`config.mk`:
```
export PLATFORM = asap7
export DESIGN_NAME = flow_attr_extract
export DESIGN_NICKNAME = d
export VERILOG_FILES = /design/src/rtl/flow_pkg.sv /design/src/rtl/flow_attr_extract_capture.sv /design/src/rtl/flow_attr_extract.sv
export SDC_FILE = /design/constraint.sdc
export NUM_CORES = 1
export LEC_CHECK = 0
export BUFFER_PORTS_ARGS = -buffer_cell BUFx4_ASAP7_75t_R
export CAP_MARGIN = 20
export CORE_ASPECT_RATIO = 1.5
export CORE_UTILIZATION = 50
export CORNER = BC
export CTS_CLUSTER_DIAMETER = 5
export DETAILED_ROUTE_END_ITERATION = 6
export GPL_TIMING_DRIVEN = 0
export PLACE_DENSITY = 0.72
export SKIP_CTS_REPAIR_TIMING = 1
export SKIP_LAST_GASP = 1
export SLEW_MARGIN = 25
export SYNTH_ARGS = -nofsm -noshare
export SYNTH_HDL_FRONTEND = slang
export SYNTH_SLANG_ARGS = --single-unit
```
`constraint.sdc`:
```
# times in ps, capacitances in fF
create_clock -name pkt_clk -period 1100 [get_ports pkt_clk]
set_input_delay 220 -clock pkt_clk [delete_from_list [all_inputs] [get_ports pkt_clk]]
set_output_delay 220 -clock pkt_clk [all_outputs]
set_load 1 [all_outputs]
```
`src/rtl/flow_pkg.sv`:
```
// flow_pkg: shared constants, capture-slot layout and types for the flow-attribute parser.
package flow_pkg;

  localparam int FLOW_ATTR_W = 96;

  // Packet byte offsets of the fixed header fields.
  localparam int OFF_ETHTYPE = 12;
  localparam int OFF_VERIHL  = 14;
  localparam int OFF_FRAG    = 20;
  localparam int OFF_PROTO   = 23;
  localparam int OFF_SIP     = 26;
  localparam int OFF_DIP     = 30;

  localparam logic [15:0] ETHTYPE_IPV4 = 16'h0800;
  localparam logic [7:0]  PROTO_TCP    = 8'd6;
  localparam logic [7:0]  PROTO_UDP    = 8'd17;

  // Capture slots: one hdr_byte_capture per slot. Port slots come last and
  // take their offset at runtime from IHL.
  localparam int CAP_ETH    = 0;
  localparam int CAP_VERIHL = 2;
  localparam int CAP_FRAG   = 3;
  localparam int CAP_PROTO  = 5;
  localparam int CAP_SIP    = 6;
  localparam int CAP_DIP    = 10;
  localparam int CAP_PORT   = 14;
  localparam int N_CAP      = 18;

  typedef enum logic [1:0] {
    SKIP_NON_IPV4 = 2'd0,
    SKIP_BAD_IHL  = 2'd1,
    SKIP_NON_L4   = 2'd2,
    SKIP_RUNT     = 2'd3
  } skip_reason_e;

  typedef enum logic [1:0] {
    S_RESYNC = 2'd0,
    S_SOP    = 2'd1,
    S_HDR    = 2'd2
  } parse_state_e;

  // Packet byte offset of a fixed (non-port) capture slot.
  function automatic logic [6:0] fixed_off(input int slot);
    int off;
    if (slot < CAP_VERIHL)     off = OFF_ETHTYPE + slot;
    else if (slot < CAP_FRAG)  off = OFF_VERIHL;
    else if (slot < CAP_PROTO) off = OFF_FRAG + slot - CAP_FRAG;
    else if (slot < CAP_SIP)   off = OFF_PROTO;
    else if (slot < CAP_DIP)   off = OFF_SIP + slot - CAP_SIP;
    else                       off = OFF_DIP + slot - CAP_DIP;
    return 7'(off);
  endfunction

endpackage

```
`src/rtl/flow_attr_extract_capture.sv`:
```
// hdr_byte_capture: latches the packet byte at byte_off and remembers whether it was seen.
// byte_d/seen_d are the post-beat values so the final beat can be judged in the same cycle.
module hdr_byte_capture (
  input  logic        pkt_clk,
  input  logic        pkt_rst_n,
  input  logic        cap_en,
  input  logic        clr,
  input  logic [3:0]  beat_idx,
  input  logic [63:0] tdata,
  input  logic [7:0]  tkeep,
  input  logic [6:0]  byte_off,
  output logic [7:0]  byte_d,
  output logic        seen_d
);

  logic [7:0] byte_p0;
  logic       seen_p0;
  logic       hit;

  assign hit = cap_en && (beat_idx == byte_off[6:3]) && tkeep[byte_off[2:0]];

  // Merge this beat into the held value; a start-of-packet beat wipes the slot.
  always_comb begin
    byte_d = byte_p0;
    seen_d = seen_p0;
    if (hit) begin
      byte_d = tdata[{byte_off[2:0], 3'b000} +: 8];
      seen_d = 1'b1;
    end else if (clr) begin
      byte_d = 8'h00;
      seen_d = 1'b0;
    end
  end

  // Seen flag gates evaluation, so it takes the reset.
  always_ff @(posedge pkt_clk or negedge pkt_rst_n) begin
    if (!pkt_rst_n) seen_p0 <= 1'b0;
    else            seen_p0 <= seen_d;
  end

  // Byte value is always cleared or overwritten before it is looked at.
  always_ff @(posedge pkt_clk) begin
    byte_p0 <= byte_d;
  end

endmodule

```
`src/rtl/flow_attr_extract.sv`:
```
// flow_attr_extract: AXI-Stream monitor that pulls the IPv4 flow attribute
// {src_ip, dst_ip, src_port, dst_port} out of each packet and emits one vld or skip pulse.
module flow_attr_extract import flow_pkg::*; #(
  parameter bit ZERO_PORTS_ON_FRAG = 1'b1,
  parameter bit SKIP_ON_RUNT       = 1'b1
) (
  input  logic                   pkt_clk,
  input  logic                   pkt_rst_n,
  input  logic [63:0]            s_axis_tdata,
  input  logic [7:0]             s_axis_tkeep,
  input  logic                   s_axis_tvalid,
  input  logic                   s_axis_tlast,
  output logic                   s_axis_tready,
  output logic                   flow_attribute_vld_out,
  output logic [FLOW_ATTR_W-1:0] flow_attribute_out,
  output logic                   flow_skip_out,
  output logic [1:0]             flow_skip_reason_out
);

  parse_state_e           state_q;
  logic [3:0]             beat_cnt_q;
  logic                   tready_q;
  logic [3:0]             ihl_p0;
  logic                   ihl_seen_p0;
  logic                   vld_p1;
  logic                   skip_p1;
  logic [1:0]             reason_p1;
  logic [FLOW_ATTR_W-1:0] attr_p1;

  logic       accept, cap_en, sop, eop;
  logic [3:0] beat_idx;
  logic [6:0] l4_off;

  assign accept   = s_axis_tvalid && tready_q;
  assign cap_en   = accept && ((state_q == S_SOP) || (state_q == S_HDR));
  assign sop      = accept && (state_q == S_SOP);
  assign eop      = cap_en && s_axis_tlast;
  assign beat_idx = (state_q == S_SOP) ? 4'd0 : beat_cnt_q;
  assign l4_off   = 7'd14 + {1'b0, ihl_p0, 2'b00};

  logic [7:0] cap_d      [N_CAP];
  logic       cap_seen_d [N_CAP];

  // Port slots only arm once IHL is known, so a stale offset can never hit early header bytes.
  for (genvar g = 0; g < N_CAP; g++) begin : g_cap
    logic [6:0] off;
    logic       en;
    assign off = (g >= CAP_PORT) ? l4_off + 7'(g - CAP_PORT) : fixed_off(g);
    assign en  = cap_en && ((g < CAP_PORT) || ihl_seen_p0);
    hdr_byte_capture u_cap (
      .pkt_clk   (pkt_clk),
      .pkt_rst_n (pkt_rst_n),
      .cap_en    (en),
      .clr       (sop),
      .beat_idx  (beat_idx),
      .tdata     (s_axis_tdata),
      .tkeep     (s_axis_tkeep),
      .byte_off  (off),
      .byte_d    (cap_d[g]),
      .seen_d    (cap_seen_d[g])
    );
  end

  logic [15:0]  ethtype, frag_w;
  logic [7:0]   verihl, proto;
  logic         is_frag, ports_req, hdr_seen, ports_seen, pass;
  skip_reason_e reason;
  logic [31:0]  sip, dip, ports;

  // Classify the packet from this beat merged with earlier captures; first failing check wins.
  always_comb begin
    ethtype = {cap_d[CAP_ETH], cap_d[CAP_ETH+1]};
    verihl  = cap_d[CAP_VERIHL];
    frag_w  = {cap_d[CAP_FRAG], cap_d[CAP_FRAG+1]};
    proto   = cap_d[CAP_PROTO];
    sip     = {cap_d[CAP_SIP], cap_d[CAP_SIP+1], cap_d[CAP_SIP+2], cap_d[CAP_SIP+3]};
    dip     = {cap_d[CAP_DIP], cap_d[CAP_DIP+1], cap_d[CAP_DIP+2], cap_d[CAP_DIP+3]};
    hdr_seen = 1'b1;
    for (int i = 0; i < CAP_PORT; i++) hdr_seen &= cap_seen_d[i];
    ports_seen = 1'b1;
    for (int i = CAP_PORT; i < N_CAP; i++) ports_seen &= cap_seen_d[i];
    // MF flag plus 13-bit fragment offset.
    is_frag   = (frag_w & 16'h3FFF) != 16'h0000;
    ports_req = !(ZERO_PORTS_ON_FRAG && is_frag);
    ports     = ports_req ? {cap_d[CAP_PORT], cap_d[CAP_PORT+1], cap_d[CAP_PORT+2], cap_d[CAP_PORT+3]}
                          : 32'h0;
    pass   = 1'b0;
    reason = SKIP_RUNT;
    if (ethtype != ETHTYPE_IPV4 || verihl[7:4] != 4'd4) reason = SKIP_NON_IPV4;
    else if (verihl[3:0] < 4'd5)                        reason = SKIP_BAD_IHL;
    else if (proto != PROTO_TCP && proto != PROTO_UDP)  reason = SKIP_NON_L4;
    else if (!hdr_seen || (ports_req && !ports_seen))   reason = SKIP_RUNT;
    else                                                pass   = 1'b1;
  end

  // IHL copy that steers the port slots on later beats.
  always_ff @(posedge pkt_clk or negedge pkt_rst_n) begin
    if (!pkt_rst_n) begin
      ihl_p0      <= 4'd0;
      ihl_seen_p0 <= 1'b0;
    end else begin
      ihl_p0      <= cap_d[CAP_VERIHL][3:0];
      ihl_seen_p0 <= cap_seen_d[CAP_VERIHL];
    end
  end

  // Packet framing FSM with registered result pulses.
  always_ff @(posedge pkt_clk or negedge pkt_rst_n) begin
    if (!pkt_rst_n) begin
      state_q    <= S_RESYNC;
      beat_cnt_q <= 4'd0;
      tready_q   <= 1'b0;
      vld_p1     <= 1'b0;
      skip_p1    <= 1'b0;
      reason_p1  <= 2'd0;
      attr_p1    <= '0;
    end else begin
      tready_q <= 1'b1;
      vld_p1   <= 1'b0;
      skip_p1  <= 1'b0;
      case (state_q)
        S_RESYNC: if (accept && s_axis_tlast) state_q <= S_SOP;
        S_SOP: if (accept) begin
          beat_cnt_q <= 4'd1;
          if (!s_axis_tlast) state_q <= S_HDR;
        end
        S_HDR: if (accept) begin
          if (beat_cnt_q != 4'd15) beat_cnt_q <= beat_cnt_q + 4'd1;
          if (s_axis_tlast) state_q <= S_SOP;
        end
        default: state_q <= S_RESYNC;
      endcase
      if (eop) begin
        if (pass) begin
          vld_p1  <= 1'b1;
          attr_p1 <= {sip, dip, ports};
        end else if (reason != SKIP_RUNT || SKIP_ON_RUNT) begin
          skip_p1   <= 1'b1;
          reason_p1 <= reason;
        end
      end
    end
  end

  assign s_axis_tready          = tready_q;
  assign flow_attribute_vld_out = vld_p1;
  assign flow_attribute_out     = attr_p1;
  assign flow_skip_out          = skip_p1;
  assign flow_skip_reason_out   = reason_p1;

endmodule
```
`asap7_excerpts/config.mk`:
```
# Some lines of asap7/config.mk
# The design's config.mk overrides what is set with ?=.
export DONT_USE_CELLS          = *x1p*_ASAP7* *xp*_ASAP7*
export DONT_USE_CELLS          += SDF* ICG*
export PLACE_DENSITY ?= 0.60
export MIN_ROUTING_LAYER       ?= M2
export MIN_CLK_ROUTING_LAYER   ?= M4
export MAX_ROUTING_LAYER       ?= M7
```
`asap7_excerpts/tech.lef`:
```
# Some lines of asap7/lef/asap7_tech_1x_201209.lef
LAYER M1
  TYPE ROUTING ;
  DIRECTION VERTICAL ;
  PITCH 0.036 ;
  WIDTH 0.018 ;
END M1
LAYER M2
  TYPE ROUTING ;
  DIRECTION HORIZONTAL ;
  WIDTH 0.018 ;
  PITCH 0.045 0.036 ;
END M2
LAYER M3
  TYPE ROUTING ;
  DIRECTION VERTICAL ;
  PITCH 0.036 ;
  WIDTH 0.018 ;
END M3
LAYER M4
  TYPE ROUTING ;
  DIRECTION HORIZONTAL ;
  PITCH 0.048 ;
  WIDTH 0.024 ;
END M4
LAYER M5
  TYPE ROUTING ;
  DIRECTION VERTICAL ;
  PITCH 0.048 ;
  WIDTH 0.024 ;
END M5
LAYER M6
  TYPE ROUTING ;
  DIRECTION HORIZONTAL ;
  PITCH 0.064 ;
  WIDTH 0.032 ;
END M6
LAYER M7
  TYPE ROUTING ;
  DIRECTION VERTICAL ;
  PITCH 0.064 ;
  WIDTH 0.032 ;
  TYPE ROUTING ;
  DIRECTION VERTICAL ;
END M7
# Some lines of asap7/lef/asap7sc7p5t_28_R_1x_220121a.lef
SITE asap7sc7p5t
  CLASS CORE ;
  SIZE 0.054 BY 0.270 ;
END asap7sc7p5t
```
`asap7_excerpts/setRC.tcl`:
```
# Some lines of asap7/setRC.tcl
# kohm/um and fF/um, for estimates until the routed wires are extracted.
set_layer_rc -layer M2 -resistance 4.62311E-02 -capacitance 1.84542E-01
set_layer_rc -layer M3 -resistance 3.63251E-02 -capacitance 1.53955E-01
set_layer_rc -layer M4 -resistance 2.03083E-02 -capacitance 1.89434E-01
set_layer_rc -layer M5 -resistance 1.93005E-02 -capacitance 1.71593E-01
set_layer_rc -layer M6 -resistance 1.18619E-02 -capacitance 1.76146E-01
set_layer_rc -layer M7 -resistance 1.25311E-02 -capacitance 1.47030E-01
set_wire_rc -signal -resistance 3.23151E-02 -capacitance 1.73323E-01
set_wire_rc -clock -resistance 5.13971E-02 -capacitance 1.44549E-01
```
`asap7_excerpts/cells.lib`:
```
/* Excerpt of the cell library that the flow read, with its values unchanged. It holds, for a
   selection of cell families, the type with the most total area after synthesis (run 1). Some cells
   of the worst setup path after synthesis (run 1) are included. Delay tables are given for some
   arcs of that path. All files have the units and conditions of the first. Other cells, attributes
   and tables are omitted. */
/* asap7/lib/NLDM/asap7sc7p5t_AO_RVT_FF_nldm_211120.lib.gz */
library (asap7sc7p5t_AO_RVT_FF_nldm_211120) {
  delay_model : table_lookup;
  capacitive_load_unit (1,ff);
  leakage_power_unit : "1pW";
  time_unit : "1ps";
  voltage_unit : "1V";
  nom_temperature : 0;
  nom_voltage : 0.77;
  operating_conditions (PVT_0P77V_0C) {
    process : 1;
    temperature : 0;
    voltage : 0.77;
  }
  lu_table_template (delay_template_7x7_x1) {
    variable_1 : input_net_transition;
    variable_2 : total_output_net_capacitance;
  }
  cell (AO21x1_ASAP7_75t_R) {
    area : 0.08748;
    leakage_power () {
      value : 82.0151;
    }
    pin (Y) {
      direction : output;
      function : "(A1 * A2) + (B)";
      timing () {
        related_pin : "A2";
        timing_sense : positive_unate;
        timing_type : combinational;
        cell_rise (delay_template_7x7_x1) {
          index_1 ("5, 10, 20, 40, 80, 160, 320");
          index_2 ("0.72, 1.44, 2.88, 5.76, 11.52, 23.04, 46.08");
          values ( \
            "12.3905, 14.6609, 18.7278, 26.4243, 41.5564, 71.7318, 132", \
            "13.773, 16.0403, 20.1113, 27.8128, 42.9539, 73.1253, 133.401", \
            "15.9433, 18.2661, 22.3658, 30.0145, 45.1426, 75.31, 135.583", \
            "18.6427, 20.9522, 25.113, 32.9493, 48.1292, 78.3025, 138.572", \
            "22.2918, 24.644, 28.7704, 36.5386, 51.8416, 82.3442, 142.557", \
            "26.7957, 29.3292, 33.5759, 41.3537, 56.4963, 86.8103, 147.537", \
            "31.6977, 34.6586, 39.2014, 47.1008, 62.3716, 92.7601, 153.257" \
          );
        }
      }
    }
    pin (A1) {
      direction : input;
      capacitance : 0.620008;
    }
    pin (A2) {
      direction : input;
      capacitance : 0.634173;
    }
    pin (B) {
      direction : input;
      capacitance : 0.634463;
    }
  }
}
/* asap7/lib/NLDM/asap7sc7p5t_INVBUF_RVT_FF_nldm_220122.lib.gz */
library (asap7sc7p5t_INVBUF_RVT_FF_nldm_211120) {
  lu_table_template (delay_template_7x7_x1) {
    variable_1 : input_net_transition;
    variable_2 : total_output_net_capacitance;
  }
  cell (BUFx2_ASAP7_75t_R) {
    area : 0.0729;
    pin (Y) {
      direction : output;
      function : "A";
      timing () {
        related_pin : "A";
        timing_sense : positive_unate;
        timing_type : combinational;
        cell_rise (delay_template_7x7_x1) {
          index_1 ("5, 10, 20, 40, 80, 160, 320");
          index_2 ("1.44, 2.88, 5.76, 11.52, 23.04, 46.08, 92.16");
          values ( \
            "12.833, 15.1458, 19.2469, 27.0069, 42.2618, 72.6543, 133.354", \
            "14.375, 16.6819, 20.7855, 28.5441, 43.7948, 74.1835, 134.892", \
            "17.1077, 19.4002, 23.4934, 31.2509, 46.5124, 76.8973, 137.61", \
            "20.8177, 23.184, 27.2907, 35.1222, 50.3904, 80.7705, 141.482", \
            "25.6039, 28.1015, 32.3042, 40.0777, 55.4388, 85.8452, 146.558", \
            "31.6728, 34.398, 38.8072, 46.5747, 61.8341, 92.0182, 152.527", \
            "38.4882, 41.6179, 46.4592, 54.3858, 69.8277, 100.137, 160.306" \
          );
        }
      }
    }
    pin (A) {
      direction : input;
      capacitance : 0.577042;
    }
  }
  cell (INVx1_ASAP7_75t_R) {
    area : 0.04374;
    leakage_power () {
      value : 32.6162;
    }
    pin (Y) {
      direction : output;
      function : "!A";
    }
    pin (A) {
      direction : input;
      capacitance : 0.683716;
    }
  }
}
/* asap7/lib/NLDM/asap7sc7p5t_OA_RVT_FF_nldm_211120.lib.gz */
library (asap7sc7p5t_OA_RVT_FF_nldm_211120) {
  cell (OA21x2_ASAP7_75t_R) {
    area : 0.10206;
    leakage_power () {
      value : 118.393;
    }
    pin (Y) {
      direction : output;
      function : "(A1 * B) + (A2 * B)";
    }
    pin (A1) {
      direction : input;
      capacitance : 0.618357;
    }
    pin (A2) {
      direction : input;
      capacitance : 0.64849;
    }
    pin (B) {
      direction : input;
      capacitance : 0.636321;
    }
  }
}
/* asap7/lib/NLDM/asap7sc7p5t_SIMPLE_RVT_FF_nldm_211120.lib.gz */
library (asap7sc7p5t_SIMPLE_RVT_FF_nldm_250407) {
  lu_table_template (delay_template_7x7) {
    variable_1 : input_net_transition;
    variable_2 : total_output_net_capacitance;
  }
  cell (AND5x1_ASAP7_75t_R) {
    area : 0.11664;
    pin (Y) {
      direction : output;
      function : "(A * B * C * D * E)";
      timing () {
        related_pin : "B";
        timing_sense : positive_unate;
        timing_type : combinational;
        cell_rise (delay_template_7x7) {
          index_1 ("5, 10, 20, 40, 80, 160, 320");
          index_2 ("5.76, 11.52, 23.04, 46.08, 92.16, 184.32, 368.64");
          values ( \
            "40.5019, 56.44, 86.9077, 147.309, 267.989, 509.251, 991.806", \
            "41.4794, 57.4004, 87.861, 148.283, 268.945, 510.219, 992.781", \
            "43.4719, 59.4063, 89.8932, 150.303, 270.982, 512.244, 994.802", \
            "47.1312, 63.1326, 93.6301, 154.062, 274.743, 515.993, 998.563", \
            "52.1567, 68.4345, 99.0986, 159.546, 280.202, 521.492, 1003.89", \
            "59.3337, 75.5118, 106.357, 167.146, 287.807, 529.028, 1011.56", \
            "69.7606, 86.05, 116.787, 177.572, 298.72, 539.976, 1022.47" \
          );
        }
      }
    }
    pin (A) {
      direction : input;
      capacitance : 0.565781;
    }
    pin (B) {
      direction : input;
      capacitance : 0.521039;
    }
    pin (C) {
      direction : input;
      capacitance : 0.519626;
    }
    pin (D) {
      direction : input;
      capacitance : 0.519304;
    }
    pin (E) {
      direction : input;
      capacitance : 0.560405;
    }
  }
}
/* asap7/lib/NLDM/asap7sc7p5t_SEQ_RVT_FF_nldm_220123.lib */
library (asap7sc7p5t_SEQ_RVT_FF_nldm_220123) {
  cell (DFFASRHQNx1_ASAP7_75t_R) {
    area : 0.37908;
    leakage_power () {
      value : 190.671;
    }
    pin (QN) {
      direction : output;
      function : "IQN";
    }
    pin (CLK) {
      direction : input;
      capacitance : 0.503152;
    }
    pin (D) {
      direction : input;
      capacitance : 0.623429;
    }
    pin (RESETN) {
      direction : input;
      capacitance : 0.802909;
    }
    pin (SETN) {
      direction : input;
      capacitance : 1.16446;
    }
    ff (IQN,IQNN) {
      clear : "!SETN";
      clocked_on : "CLK";
      next_state : "!D";
      preset : "!RESETN";
    }
  }
}
```
The excerpt's cells in the synthesized netlist (run 1)
{ "synth_cells_by_type": {"columns": ["lib_cell", "n", "total_area_um2"], "rows": [
  ["DFFASRHQNx1", 129, 48.901],
  ["AO21x1", 185, 16.184],
  ["OA21x2", 144, 14.697],
  ["INVx1", 176, 7.698],
  ["BUFx2", 76, 5.540],
  ["AND5x1", 21, 2.449],
  ["types not in the excerpt (36)", 595, 89.842],
  ["all cells", 1326, 185.312]
]} }

Slew, load and delay along the worst setup path after synthesis (run 1)
No wires, ideal clock.
{ "synth_launch": {"path_kind": "input port to flip-flop", "port_arrival_ps": 220.0} }
{ "synth_arcs": {"columns": ["lib_cell", "pins", "edges", "in_slew_ps", "output_load_fF", "arc_delay_ps", "out_arrival_ps"], "rows": [
  ["INVx1", "A->Y", "rise->fall", 0.0, 1.87, 5.8, 225.8],
  ["OR4x1", "D->Y", "fall->fall", 9.8, 0.58, 25.7, 251.5],
  ["BUFx2", "A->Y", "fall->fall", 9.3, 6.13, 21.2, 272.7],
  ["OR3x1", "B->Y", "fall->fall", 18.2, 0.69, 22.0, 294.7],
  ["BUFx3", "A->Y", "fall->fall", 8.5, 9.28, 20.6, 315.3],
  ["OAI21x1", "A2->Y", "fall->rise", 18.4, 1.97, 13.9, 329.2],
  ["AND4x1", "D->Y", "rise->rise", 18.7, 1.94, 27.6, 356.8],
  ["AND5x1", "B->Y", "rise->rise", 17.7, 1.28, 30.6, 387.4],
  ["AND3x1", "C->Y", "rise->rise", 15.5, 0.69, 18.4, 405.8],
  ["BUFx3", "A->Y", "rise->rise", 9.1, 6.19, 17.8, 423.6],
  ["BUFx4f", "A->Y", "rise->rise", 15.5, 6.09, 17.9, 441.4],
  ["BUFx2", "A->Y", "rise->rise", 12.4, 6.34, 22.2, 463.6],
  ["AO21x1", "A2->Y", "rise->rise", 21.7, 0.64, 15.9, 479.5],
  ["OA21x2", "B->Y", "rise->rise", 7.7, 0.62, 15.3, 494.8]
]} }
{ "synth_path_end": {"arrival_time_ps": 494.8, "t_required_ps": 1085.4, "path_slack_ps": 590.5} }

==> results of run 1 <==
==> area by class of cell <==
| cell class | instances | area, um2 |
|---|---|---|
| Multi-Input combinational cell | 777 | 79.0 |
| Clock buffer | 33 | 9.51 |
| Tie cell | 130 | 5.69 |
| Inverter | 177 | 7.76 |
| Tap cell | 174 | 5.07 |
| Timing Repair Buffer | 177 | 18.5 |
| Fill cell | 1943 | 139 |
| Clock inverter | 21 | 5.09 |
| Buffer | 100 | 8.16 |
| Sequential cell | 271 | 90.3 |
==> layer usage <==
metal,vias to the layer above,wire length (um),track usage (%)
M1,5115,-,-
M2,7697,1560,26.2
M3,941,2560,28.4
M4,185,495,2.87
M5,0,190,3.42
M6,0,0,0
M7,-,0,0
==> registers in the layout, summed over array words and instances (netlist names) <==
name,cells
g_cap.u_cap.byte_p0,142
flow_skip_out,1
beat_cnt_q,4
flow_attribute_vld_out,1
g_cap.u_cap.seen_p0,18
s_axis_tready,1
flow_attribute_out,96
state_q,2
ihl_p0,4
flow_skip_reason_out,2
==> cell families after synthesis <==
| family | Yosys count | synth area share [%] |
|---|---|---|
| compound gates | 505 | 28.1 |
| xor+xnor | 7 | 0.614 |
| buf+inv | 277 | 8.59 |
| simple gates | 265 | 13.9 |
| flops | 271 | 48.7 |
| other cells | 1 | 0.0236 |
==> metrics by stage <==
stage               power [mW]  setup slack, ps
floorplan                0.610              591
global placement         0.677              537
detailed placement       0.681              536
CTS                       1.15              609
global route              1.18              600
finish                    1.15              601
==> synth_stat cells <==
cell / count / share of area (%)
AO21x1: 185 / 8.7
INVx1: 176 / 4.2
OA21x2: 144 / 7.9
DFFHQNx1: 142 / 22
DFFASRHQNx1: 129 / 26
OAI21x1: 117 / 7.4
BUFx2: 76 / 3.0
AND4x1: 51 / 2.8
AND2x2: 46 / 2.2
OR3x1: 43 / 2.0
AND3x1: 24 / 1.1
NAND2x1: 24 / 1.1
AND5x1: 21 / 1.3
AO32x1: 19 / 1.2
AOI21x1: 19 / 1.2
OR4x1: 19 / 1.0
NOR2x1: 15 / 0.71
BUFx3: 11 / 0.52
BUFx4f: 8 / 0.50
NOR3x1: 8 / 0.69
OR2x2: 7 / 0.33
AOI22x1: 5 / 0.39
BUFx6f: 5 / 0.39
OA211x2: 5 / 0.31
NAND3x1: 4 / 0.35
XOR2x2: 4 / 0.35
AO211x2: 2 / 0.25
AO21x2: 2 / 0.11
XNOR2x2: 2 / 0.17
AND4x2: 1 / 0.063
AO221x1: 1 / 0.079
AO222x2: 1 / 0.094
AO22x1: 1 / 0.071
AO31x2: 1 / 0.13
AOI211x1: 1 / 0.094
INVx2: 1 / 0.031
NAND2x2: 1 / 0.079
OA22x2: 1 / 0.079
OAI22x1: 1 / 0.079
OR5x1: 1 / 0.063
TIEHIx1: 1 / 0.024
XNOR2x1: 1 / 0.094
==> power by group through the flow <==
stage / Clock [mW] / Combinational, mW / Sequential, mW
3_3_place_gp: 0 / 0.318 / 0.359
6_report: 0.478 / 0.325 / 0.351
5_1_grt: 0.493 / 0.335 / 0.351
4_1_cts: 0.480 / 0.323 / 0.351
2_1_floorplan: 0 / 0.252 / 0.357
3_5_place_dp: 0 / 0.322 / 0.359
==> worst paths after layout <==
check / end / slack [ps] / depth (start not counted)
hold reg to reg: g_cap[0].u_cap.seen_p0 / 38 / 1
hold / removal: g_cap[0].u_cap.seen_p0 / 38 / 1
max in group asynchronous: flow_attribute_out[62] / 864 / 2
setup reg to reg: flow_attribute_out[91] / 688 / 15
min in group asynchronous: flow_attribute_out[10] / 147 / 1
setup / recovery: flow_attribute_out[81] / 601 / 15
==> flow_summary.toml, run 1 <==
[sta]
setup_viol = 0
hold-worst-slack_ps = 38.4
grt_setup_unrepaired = "no"
finalMaxSlewViolations = 0
fin_crit_ps = 499
relSlewSlack_pct = 59.6
fin_crit_sh_pct = 45.3
max_freq_mhz = 2010
finalHoldViolCount = 0
tns_ps = 0
worst_pin_slew_ps = 129
finClkSkew_ps = 8.50

[grt]
grt_start_max_net_pins = 56
grt_pass1_vias = 12867
grt_pass1_wl_mm = 7.17
grt_overflow = 0
track_usage_pct = 12.6

[floorplan]
die_height_um = 25.6
io_pins = 177
rows = 87
start_util_pct = 50.4
core_area_um2 = 368
dieWidth_um = 17.7
dieArea_um2 = 453

[worst_setup_path]
worstSetupPathType = "input pin to flip-flop"
cp_max_fo = 10
cp_slowest_cell = "AND5x1"
worstSetupEndpointType = "flip-flop"
crit_buf_inv = 7
cp.required_ps = 1157
crit_arrival_ps = 556
crit_chain = "BUFx4 -> INVx1 -> OR4x1 -> BUFx2 -> OR3x1 -> BUFx3 -> OAI21x1 -> AND4x1 -> AND5x1 -> AND3x1 -> BUFx3 -> BUFx4f -> BUFx2 -> AO21x1 -> OA21x2"
critical_path.top_delay_family = "buffers and inverters"
cp-startpoint = "s_axis_tvalid"
r2r_start = "state_q[0]"
cp-start-kind = "input pin"
cp_slowest_stage_delay_ps = 34

[power_and_ir_drop]
peakVddDrop_uv = 2930
p_switching_mw = 0.429
clockPowerShare_pct = 41.4
p_leak_nw = 144
p_seq_share_pct = 30.4
p_int_mw = 0.725
p_comb_share_pct = 28.2
swShare_pct = 37.2
pwr_density_cell_nw_per_um2 = 5030

[route]
dr.pass1.iters = 4
route.vias.total = 13938
routed_wl_mm = 4.81
wl_per_cell_um = 2.59
vias_per_cell = 7.49
drtAntennaViolNets = 0
drc = 0
first_iter_violations = 283

[clocking]
clk_pin_slew_worst_paths_ps = 12
clock_latency_ps = 77
clock-root-buffer = "BUFx8"
cts_buffer_depth = 3
cts_sinks = 271
cts_tree = "done"
cts_buffers = 29
cts_max_level = 1

[worst_hold_path]
min-delay-start = "g_cap[0].u_cap.seen_p0"
min_path_type = "flip-flop to flip-flop"

[finish]
layout.nets = 1739
synthToLayoutAreaGrowth_pct = 23.6
utilization_pct = 62.3
final_cell_mix = "185 x AO21x1, 176 x INVx1, 175 x BUFx4"
final_cells = 1860
final_common_cell = "AO21x1"
diodes = 0
design_area_um2 = 229
final_layout_size_suffix_gt1_share_pct = 32.6

[placement]
postPlaceCellArea_um2 = 215
hpwl_mm = 3.72
portBuffers = 175
numPlacedInstances = 1806
gp_congestion = 0.601

[synthesis]
yosysSeqAreaShare_pct = 48.7
postSynthCellCount = 1326
avgSynthCellArea_um2 = 0.140
yosysWarningCount = 1
ys_types = 42
ys_ff_latch = 271
synth_area_um2 = 185

[run]
max_cap_viol_count = 0

[outcome]
status = "finished, final reports clean"
Power figures use the tool's default switching activity.
==> run 2: changes to the inputs <==
--- a/config.mk
+++ b/config.mk
@@ -13,7 +13,7 @@
 export CTS_CLUSTER_DIAMETER = 5
 export DETAILED_ROUTE_END_ITERATION = 6
 export GPL_TIMING_DRIVEN = 0
-export PLACE_DENSITY = 0.72
+export PLACE_DENSITY = 0.75
 export SKIP_CTS_REPAIR_TIMING = 1
 export SKIP_LAST_GASP = 1
 export SLEW_MARGIN = 25
==> constraint.sdc (replaced) <==
# times in ps, capacitances in fF
create_clock -name pkt_clk -period 405 [get_ports pkt_clk]
set_input_delay 81 -clock pkt_clk [delete_from_list [all_inputs] [get_ports pkt_clk]]
set_output_delay 81 -clock pkt_clk [all_outputs]
set_load 1 [all_outputs]
==> flow_summary.toml, run 2 (same netlist as run 1, synthesis figures left out) <==
[power_and_ir_drop]
peakVddDrop_uv = 6370
swShare_pct = 37.6
p_seq_share_pct = 31.4
clockPowerShare_pct = 39.3
pwr_density_cell_nw_per_um2 = 13300
p_switching_mw = 1.14
finalPower_mw = 3.04
p_int_mw = 1.90
p_leak_nw = 144
p_comb_share_pct = 29.3

[finish]
final_common_cell = "AO21x1"
nFillCells = 1872
layout.nets = 1740
design_area_um2 = 228
largest_register_ffs = 142
diodes = 0
synthToLayoutAreaGrowth_pct = 23.2
final_cell_mix = "185 x AO21x1, 175 x BUFx4, 174 x INVx1"
regMostFlops = "g_cap.u_cap.byte_p0"
utilization_pct = 62.0
multi_input_comb_area_um2 = 79.1
final_cells = 1858
final_layout_size_suffix_gt1_share_pct = 32.8
ff_latch_area_um2 = 90.3

[floorplan]
start_util_pct = 50.4
core_area_um2 = 368
io_pins = 177
die_height_um = 25.6
rows = 87
dieArea_um2 = 453
dieWidth_um = 17.7

[placement]
gp_congestion = 0.607
postPlaceCellArea_um2 = 215
dp_slack_ps = -21.2
hpwl_mm = 3.74
portBuffers = 175
numPlacedInstances = 1806

[worst_setup_path]
cp_max_fo = 10
cp-startpoint = "state_q[0]"
r2r_start = "state_q[0]"
crit_buf_inv = 7
critical_path.top_delay_family = "buffers and inverters"
cp-start-kind = "flip-flop"
ff2ff_setup_slack_ps = 7
cp.required_ps = 459
cp_slowest_cell = "DFFASRHQNx1"
crit_arrival_ps = 452
worstSetupEndpointType = "flip-flop"
reg2reg_to = "flow_attribute_out[82]"
crit_chain = "BUFx6f -> INVx2 -> BUFx3 -> AND4x2 -> BUFx6f -> AOI21x1 -> AO21x1 -> OR4x1 -> OR5x1 -> AO21x1 -> BUFx6f -> NAND2x2 -> BUFx6f -> BUFx4f -> OA21x2"
crit_path_frequent_cell = "BUFx6f"
worst-path-stages = 15
worstSetupPathType = "flip-flop to flip-flop"
endpoint = "flow_attribute_out[82]"
cp_slowest_stage_delay_ps = 53
ff2ff_path_depth = 15

[route]
dr.pass1.iters = 4
routed_wl_mm = 4.83
drc = 0
vias_per_cell = 7.56
wl_m3_mm = 2.60
drt-m2-wl_mm = 1.56
m4_length_um = 482
drtAntennaViolNets = 0
route.vias.total = 14048
first_iter_violations = 291
wl_per_cell_um = 2.60

[sta]
max_freq_mhz = 2510
fin_crit_sh_pct = 98.3
setup_viol = 0
finalMaxSlewViolations = 0
finClkSkew_ps = 10.8
tns_ps = 0
hold-worst-slack_ps = 13.1
worst_pin_slew_ps = 138
fin_crit_ps = 398
relSlewSlack_pct = 56.8
worst_slack_ps = 6.97
finalHoldViolCount = 0
grt_setup_unrepaired = "no"

[worst_hold_path]
min_path_type = "input pin to async pin"

[run]
max_cap_viol_count = 0

[clocking]
cts_max_level = 1
clock-root-buffer = "BUFx8"
cts_buffers = 26
cts_buffer_depth = 3
cts_tree = "done"
clk_pin_slew_worst_paths_ps = 18
clock_latency_ps = 76
cts_sinks = 271

[outcome]
status = "finished, final reports clean"

[grt]
grt_start_max_net_pins = 56
grt_overflow = 0
track_usage_pct = 12.6
grt_pass1_wl_mm = 7.21
grt_pass1_vias = 12894
[run 2: cell types whose count changed in the layout (fill, tap and decap cells not counted), sizes merged]
cell / delta
CKINVDC: -1
INV: -1
[run 2: worst register-to-register path, stage by stage, from the launching register on]
cell and delay [ps]:
DFFASRHQNx1 53, BUFx6f 21, INVx2 8, BUFx3 20, AND4x2 36, BUFx6f 22, AOI21x1 11, AO21x1 19
OR4x1 33, OR5x1 41, AO21x1 21, BUFx6f 16, NAND2x2 17, BUFx6f 21, BUFx4f 23, OA21x2 21
[run 2: worst min path at each step]
stage                     slack, ps                   start                      to  depth (start not counted)
after floorplan                  35  g_cap[0].u_cap.seen_p0  g_cap[0].u_cap.seen_p0                          1
after global placement           37  g_cap[0].u_cap.seen_p0  g_cap[0].u_cap.seen_p0                          1
after detailed placement         37  g_cap[0].u_cap.seen_p0  g_cap[0].u_cap.seen_p0                          1
after CTS                        15               pkt_rst_n   flow_attribute_out[7]                          1
after global routing             14               pkt_rst_n   flow_attribute_out[7]                          1
final                            13               pkt_rst_n  flow_attribute_out[36]                          1
[run 2: area by class of cell]
class / instances / share of cell area (%)
inverter: 177 / 3.41
clock inverter: 19 / 2.03
sequential: 271 / 39.6
tie: 130 / 2.49
multi-input combinational: 777 / 34.6
tap: 174 / 2.22
clock buffer: 29 / 3.74
timing repair buffer: 182 / 8.30
buffer: 99 / 3.59
[run 2: routing by layer]
layer | track usage [%] | vias to the layer above | share of wire, %
M4 | 2.08 | 169 | 10
M5 | 3.24 | 4 | 3.8
M7 | 0 | - | 0
M2 | 26.8 | 7761 | 32
M6 | 0 | 2 | 0
M1 | - | 5114 | -
M3 | 28.9 | 998 | 54
[run 2: power groups by stage]
stage / logic, mW / registers, mW / clock network, mW
finish: 0.892 / 0.953 / 1.19
global route: 0.920 / 0.955 / 1.23
CTS: 0.876 / 0.953 / 1.20
detailed placement: 0.873 / 0.977 / 0
global placement: 0.865 / 0.976 / 0
floorplan: 0.685 / 0.970 / 0
==> run 3: changes to the inputs <==
--- a/config.mk
+++ b/config.mk
@@ -6,8 +6,8 @@
 export NUM_CORES = 1
 export LEC_CHECK = 0
 export BUFFER_PORTS_ARGS = -buffer_cell BUFx4_ASAP7_75t_R
-export CAP_MARGIN = 20
-export CORE_ASPECT_RATIO = 1.5
+export CAP_MARGIN = 5
+export CORE_ASPECT_RATIO = 0.7
 export CORE_UTILIZATION = 50
 export CORNER = BC
 export CTS_CLUSTER_DIAMETER = 5
==> flow_summary.toml, run 3 (same netlist as run 1, synthesis figures left out) <==
[route]
route.vias.total = 14263
drtAntennaViolNets = 0
first_iter_violations = 336
routed_wl_mm = 4.89
drc = 0
wl_per_cell_um = 2.70
vias_per_cell = 7.88
dr.pass1.iters = 4

[sta]
fin_crit_sh_pct = 99.0
worst_pin_slew_ps = 114
fin_crit_ps = 401
max_freq_mhz = 2500
finClkSkew_ps = 11.7
tns_ps = 0
finalMaxSlewViolations = 0
setup_viol = 0
relSlewSlack_pct = 64.5
grt_setup_unrepaired = "yes"
finalHoldViolCount = 0
worst_slack_ps = 4.25

[worst_setup_path]
crit_arrival_ps = 456
cp.required_ps = 460
worstSetupEndpointType = "flip-flop"
cp_max_fo = 10
cp-start-kind = "flip-flop"
worstSetupPathType = "flip-flop to flip-flop"

[floorplan]
dieWidth_um = 25.0
dieArea_um2 = 453
start_util_pct = 50.7
rows = 59
core_area_um2 = 366
die_height_um = 18.1
io_pins = 177

[placement]
hpwl_mm = 3.72
gp_congestion = 0.605
dp_slack_ps = -22.6
portBuffers = 175

[grt]
grt_overflow = 0
grt_pass1_vias = 12631
track_usage_pct = 12.8
grt_pass1_wl_mm = 7.20
grt_start_max_net_pins = 130

[clocking]
cts_tree = "done"
cts_buffers = 30
cts_sinks = 271
cts_max_level = 1
clk_pin_slew_worst_paths_ps = 11
cts_buffer_depth = 3
clock-root-buffer = "BUFx8"
clock_latency_ps = 79

[finish]
final_layout_size_suffix_gt1_share_pct = 33.0
regMostFlops = "g_cap.u_cap.byte_p0"
final_common_cell = "AO21x1"
diodes = 0
synthToLayoutAreaGrowth_pct = 23.3
utilization_pct = 62.5
largest_register_ffs = 142
layout.nets = 1744
final_cell_mix = "185 x AO21x1, 175 x INVx1, 175 x BUFx4"

[power_and_ir_drop]
peakVddDrop_uv = 4900
pwr_density_cell_nw_per_um2 = 13900
p_leak_nw = 145

[worst_hold_path]
min_path_type = "input pin to async pin"

[run]
max_cap_viol_count = 0

[outcome]
status = "finished, final reports clean"
run 3: cell types whose count changed in the layout (fill, tap and decap cells not counted), moves of 3 or more:
cell | before | now
BUFx16f | 26 | 29
BUFx2 | 75 | 72
BUFx4f | 7 | 12
INVx11 | 3 | 0
INVx4 | 0 | 3
INVx5 | 0 | 3
INVx8 | 4 | 0
run 3: worst paths after layout:
kind,startpoint,to,slack (ps),cells past startpoint
hold / removal,pkt_rst_n,flow_attribute_out[82],15,1
min in group pkt_clk,s_axis_tlast,state_q[1],25,3
hold reg to reg,g_cap[0].u_cap.seen_p0,g_cap[0].u_cap.seen_p0,38,1
setup / recovery,state_q[0],flow_attribute_out[78],4,15
max in group asynchronous,pkt_rst_n,g_cap[10].u_cap.seen_p0,305,2
setup reg to reg,state_q[0],flow_attribute_out[78],4,15
run 3: area by class of cell:
cell class                 instances  area, um2
buffer                           100       8.25
clock buffer                      37       10.9
clock inverter                    19       4.26
sequential                       271       90.3
tap                              118       3.44
tie                              130       5.69
inverter                         177       7.77
multi-input combinational        777       79.1
fill                            1814        137
timing repair buffer             181       18.9
run 3: routing by layer:
layer / up-vias / track usage (%) / wire length, um
M7: - / 0 / 0
M6: 0 / 0 / 0
M5: 2 / 2.85 / 177
M4: 171 / 4.61 / 767
M3: 1180 / 24.2 / 2220
M2: 7783 / 31.6 / 1730
M1: 5127 / - / -
run 3: metrics by stage:
step | power, mW | area [um2] | cells | hold WS, ps
after floorplan | 1.66 | 191 | 1455 | 35.2
after global routing | 3.25 | 229 | 1810 | 11.1
after global placement | 1.83 | 212 | 1748 | 36.7
after detailed placement | 1.84 | 212 | 1748 | 37.5
final | 3.18 | 229 | 1810 | 14.7
after CTS | 3.16 | 227 | 1804 | 23.4
run 3: where the power goes:
group          switching (mW)  internal, mW  total, mW
Clock                   0.530         0.813       1.34
Combinational           0.560         0.328      0.888
Sequential             0.0379         0.914      0.952
run 3: worst max-delay path, cell delays in order (launching register included):
cell	delay [ps]
DFFASRHQNx1	50
BUFx6f	22
INVx2	9
BUFx3	20
AND4x2	36
BUFx4f	23
AOI21x1	10
AO21x1	16
OR4x1	32
OR5x1	38
AO21x1	20
BUFx6f	17
NAND2x2	17
BUFx6f	21
BUFx4f	20
OA21x2	17
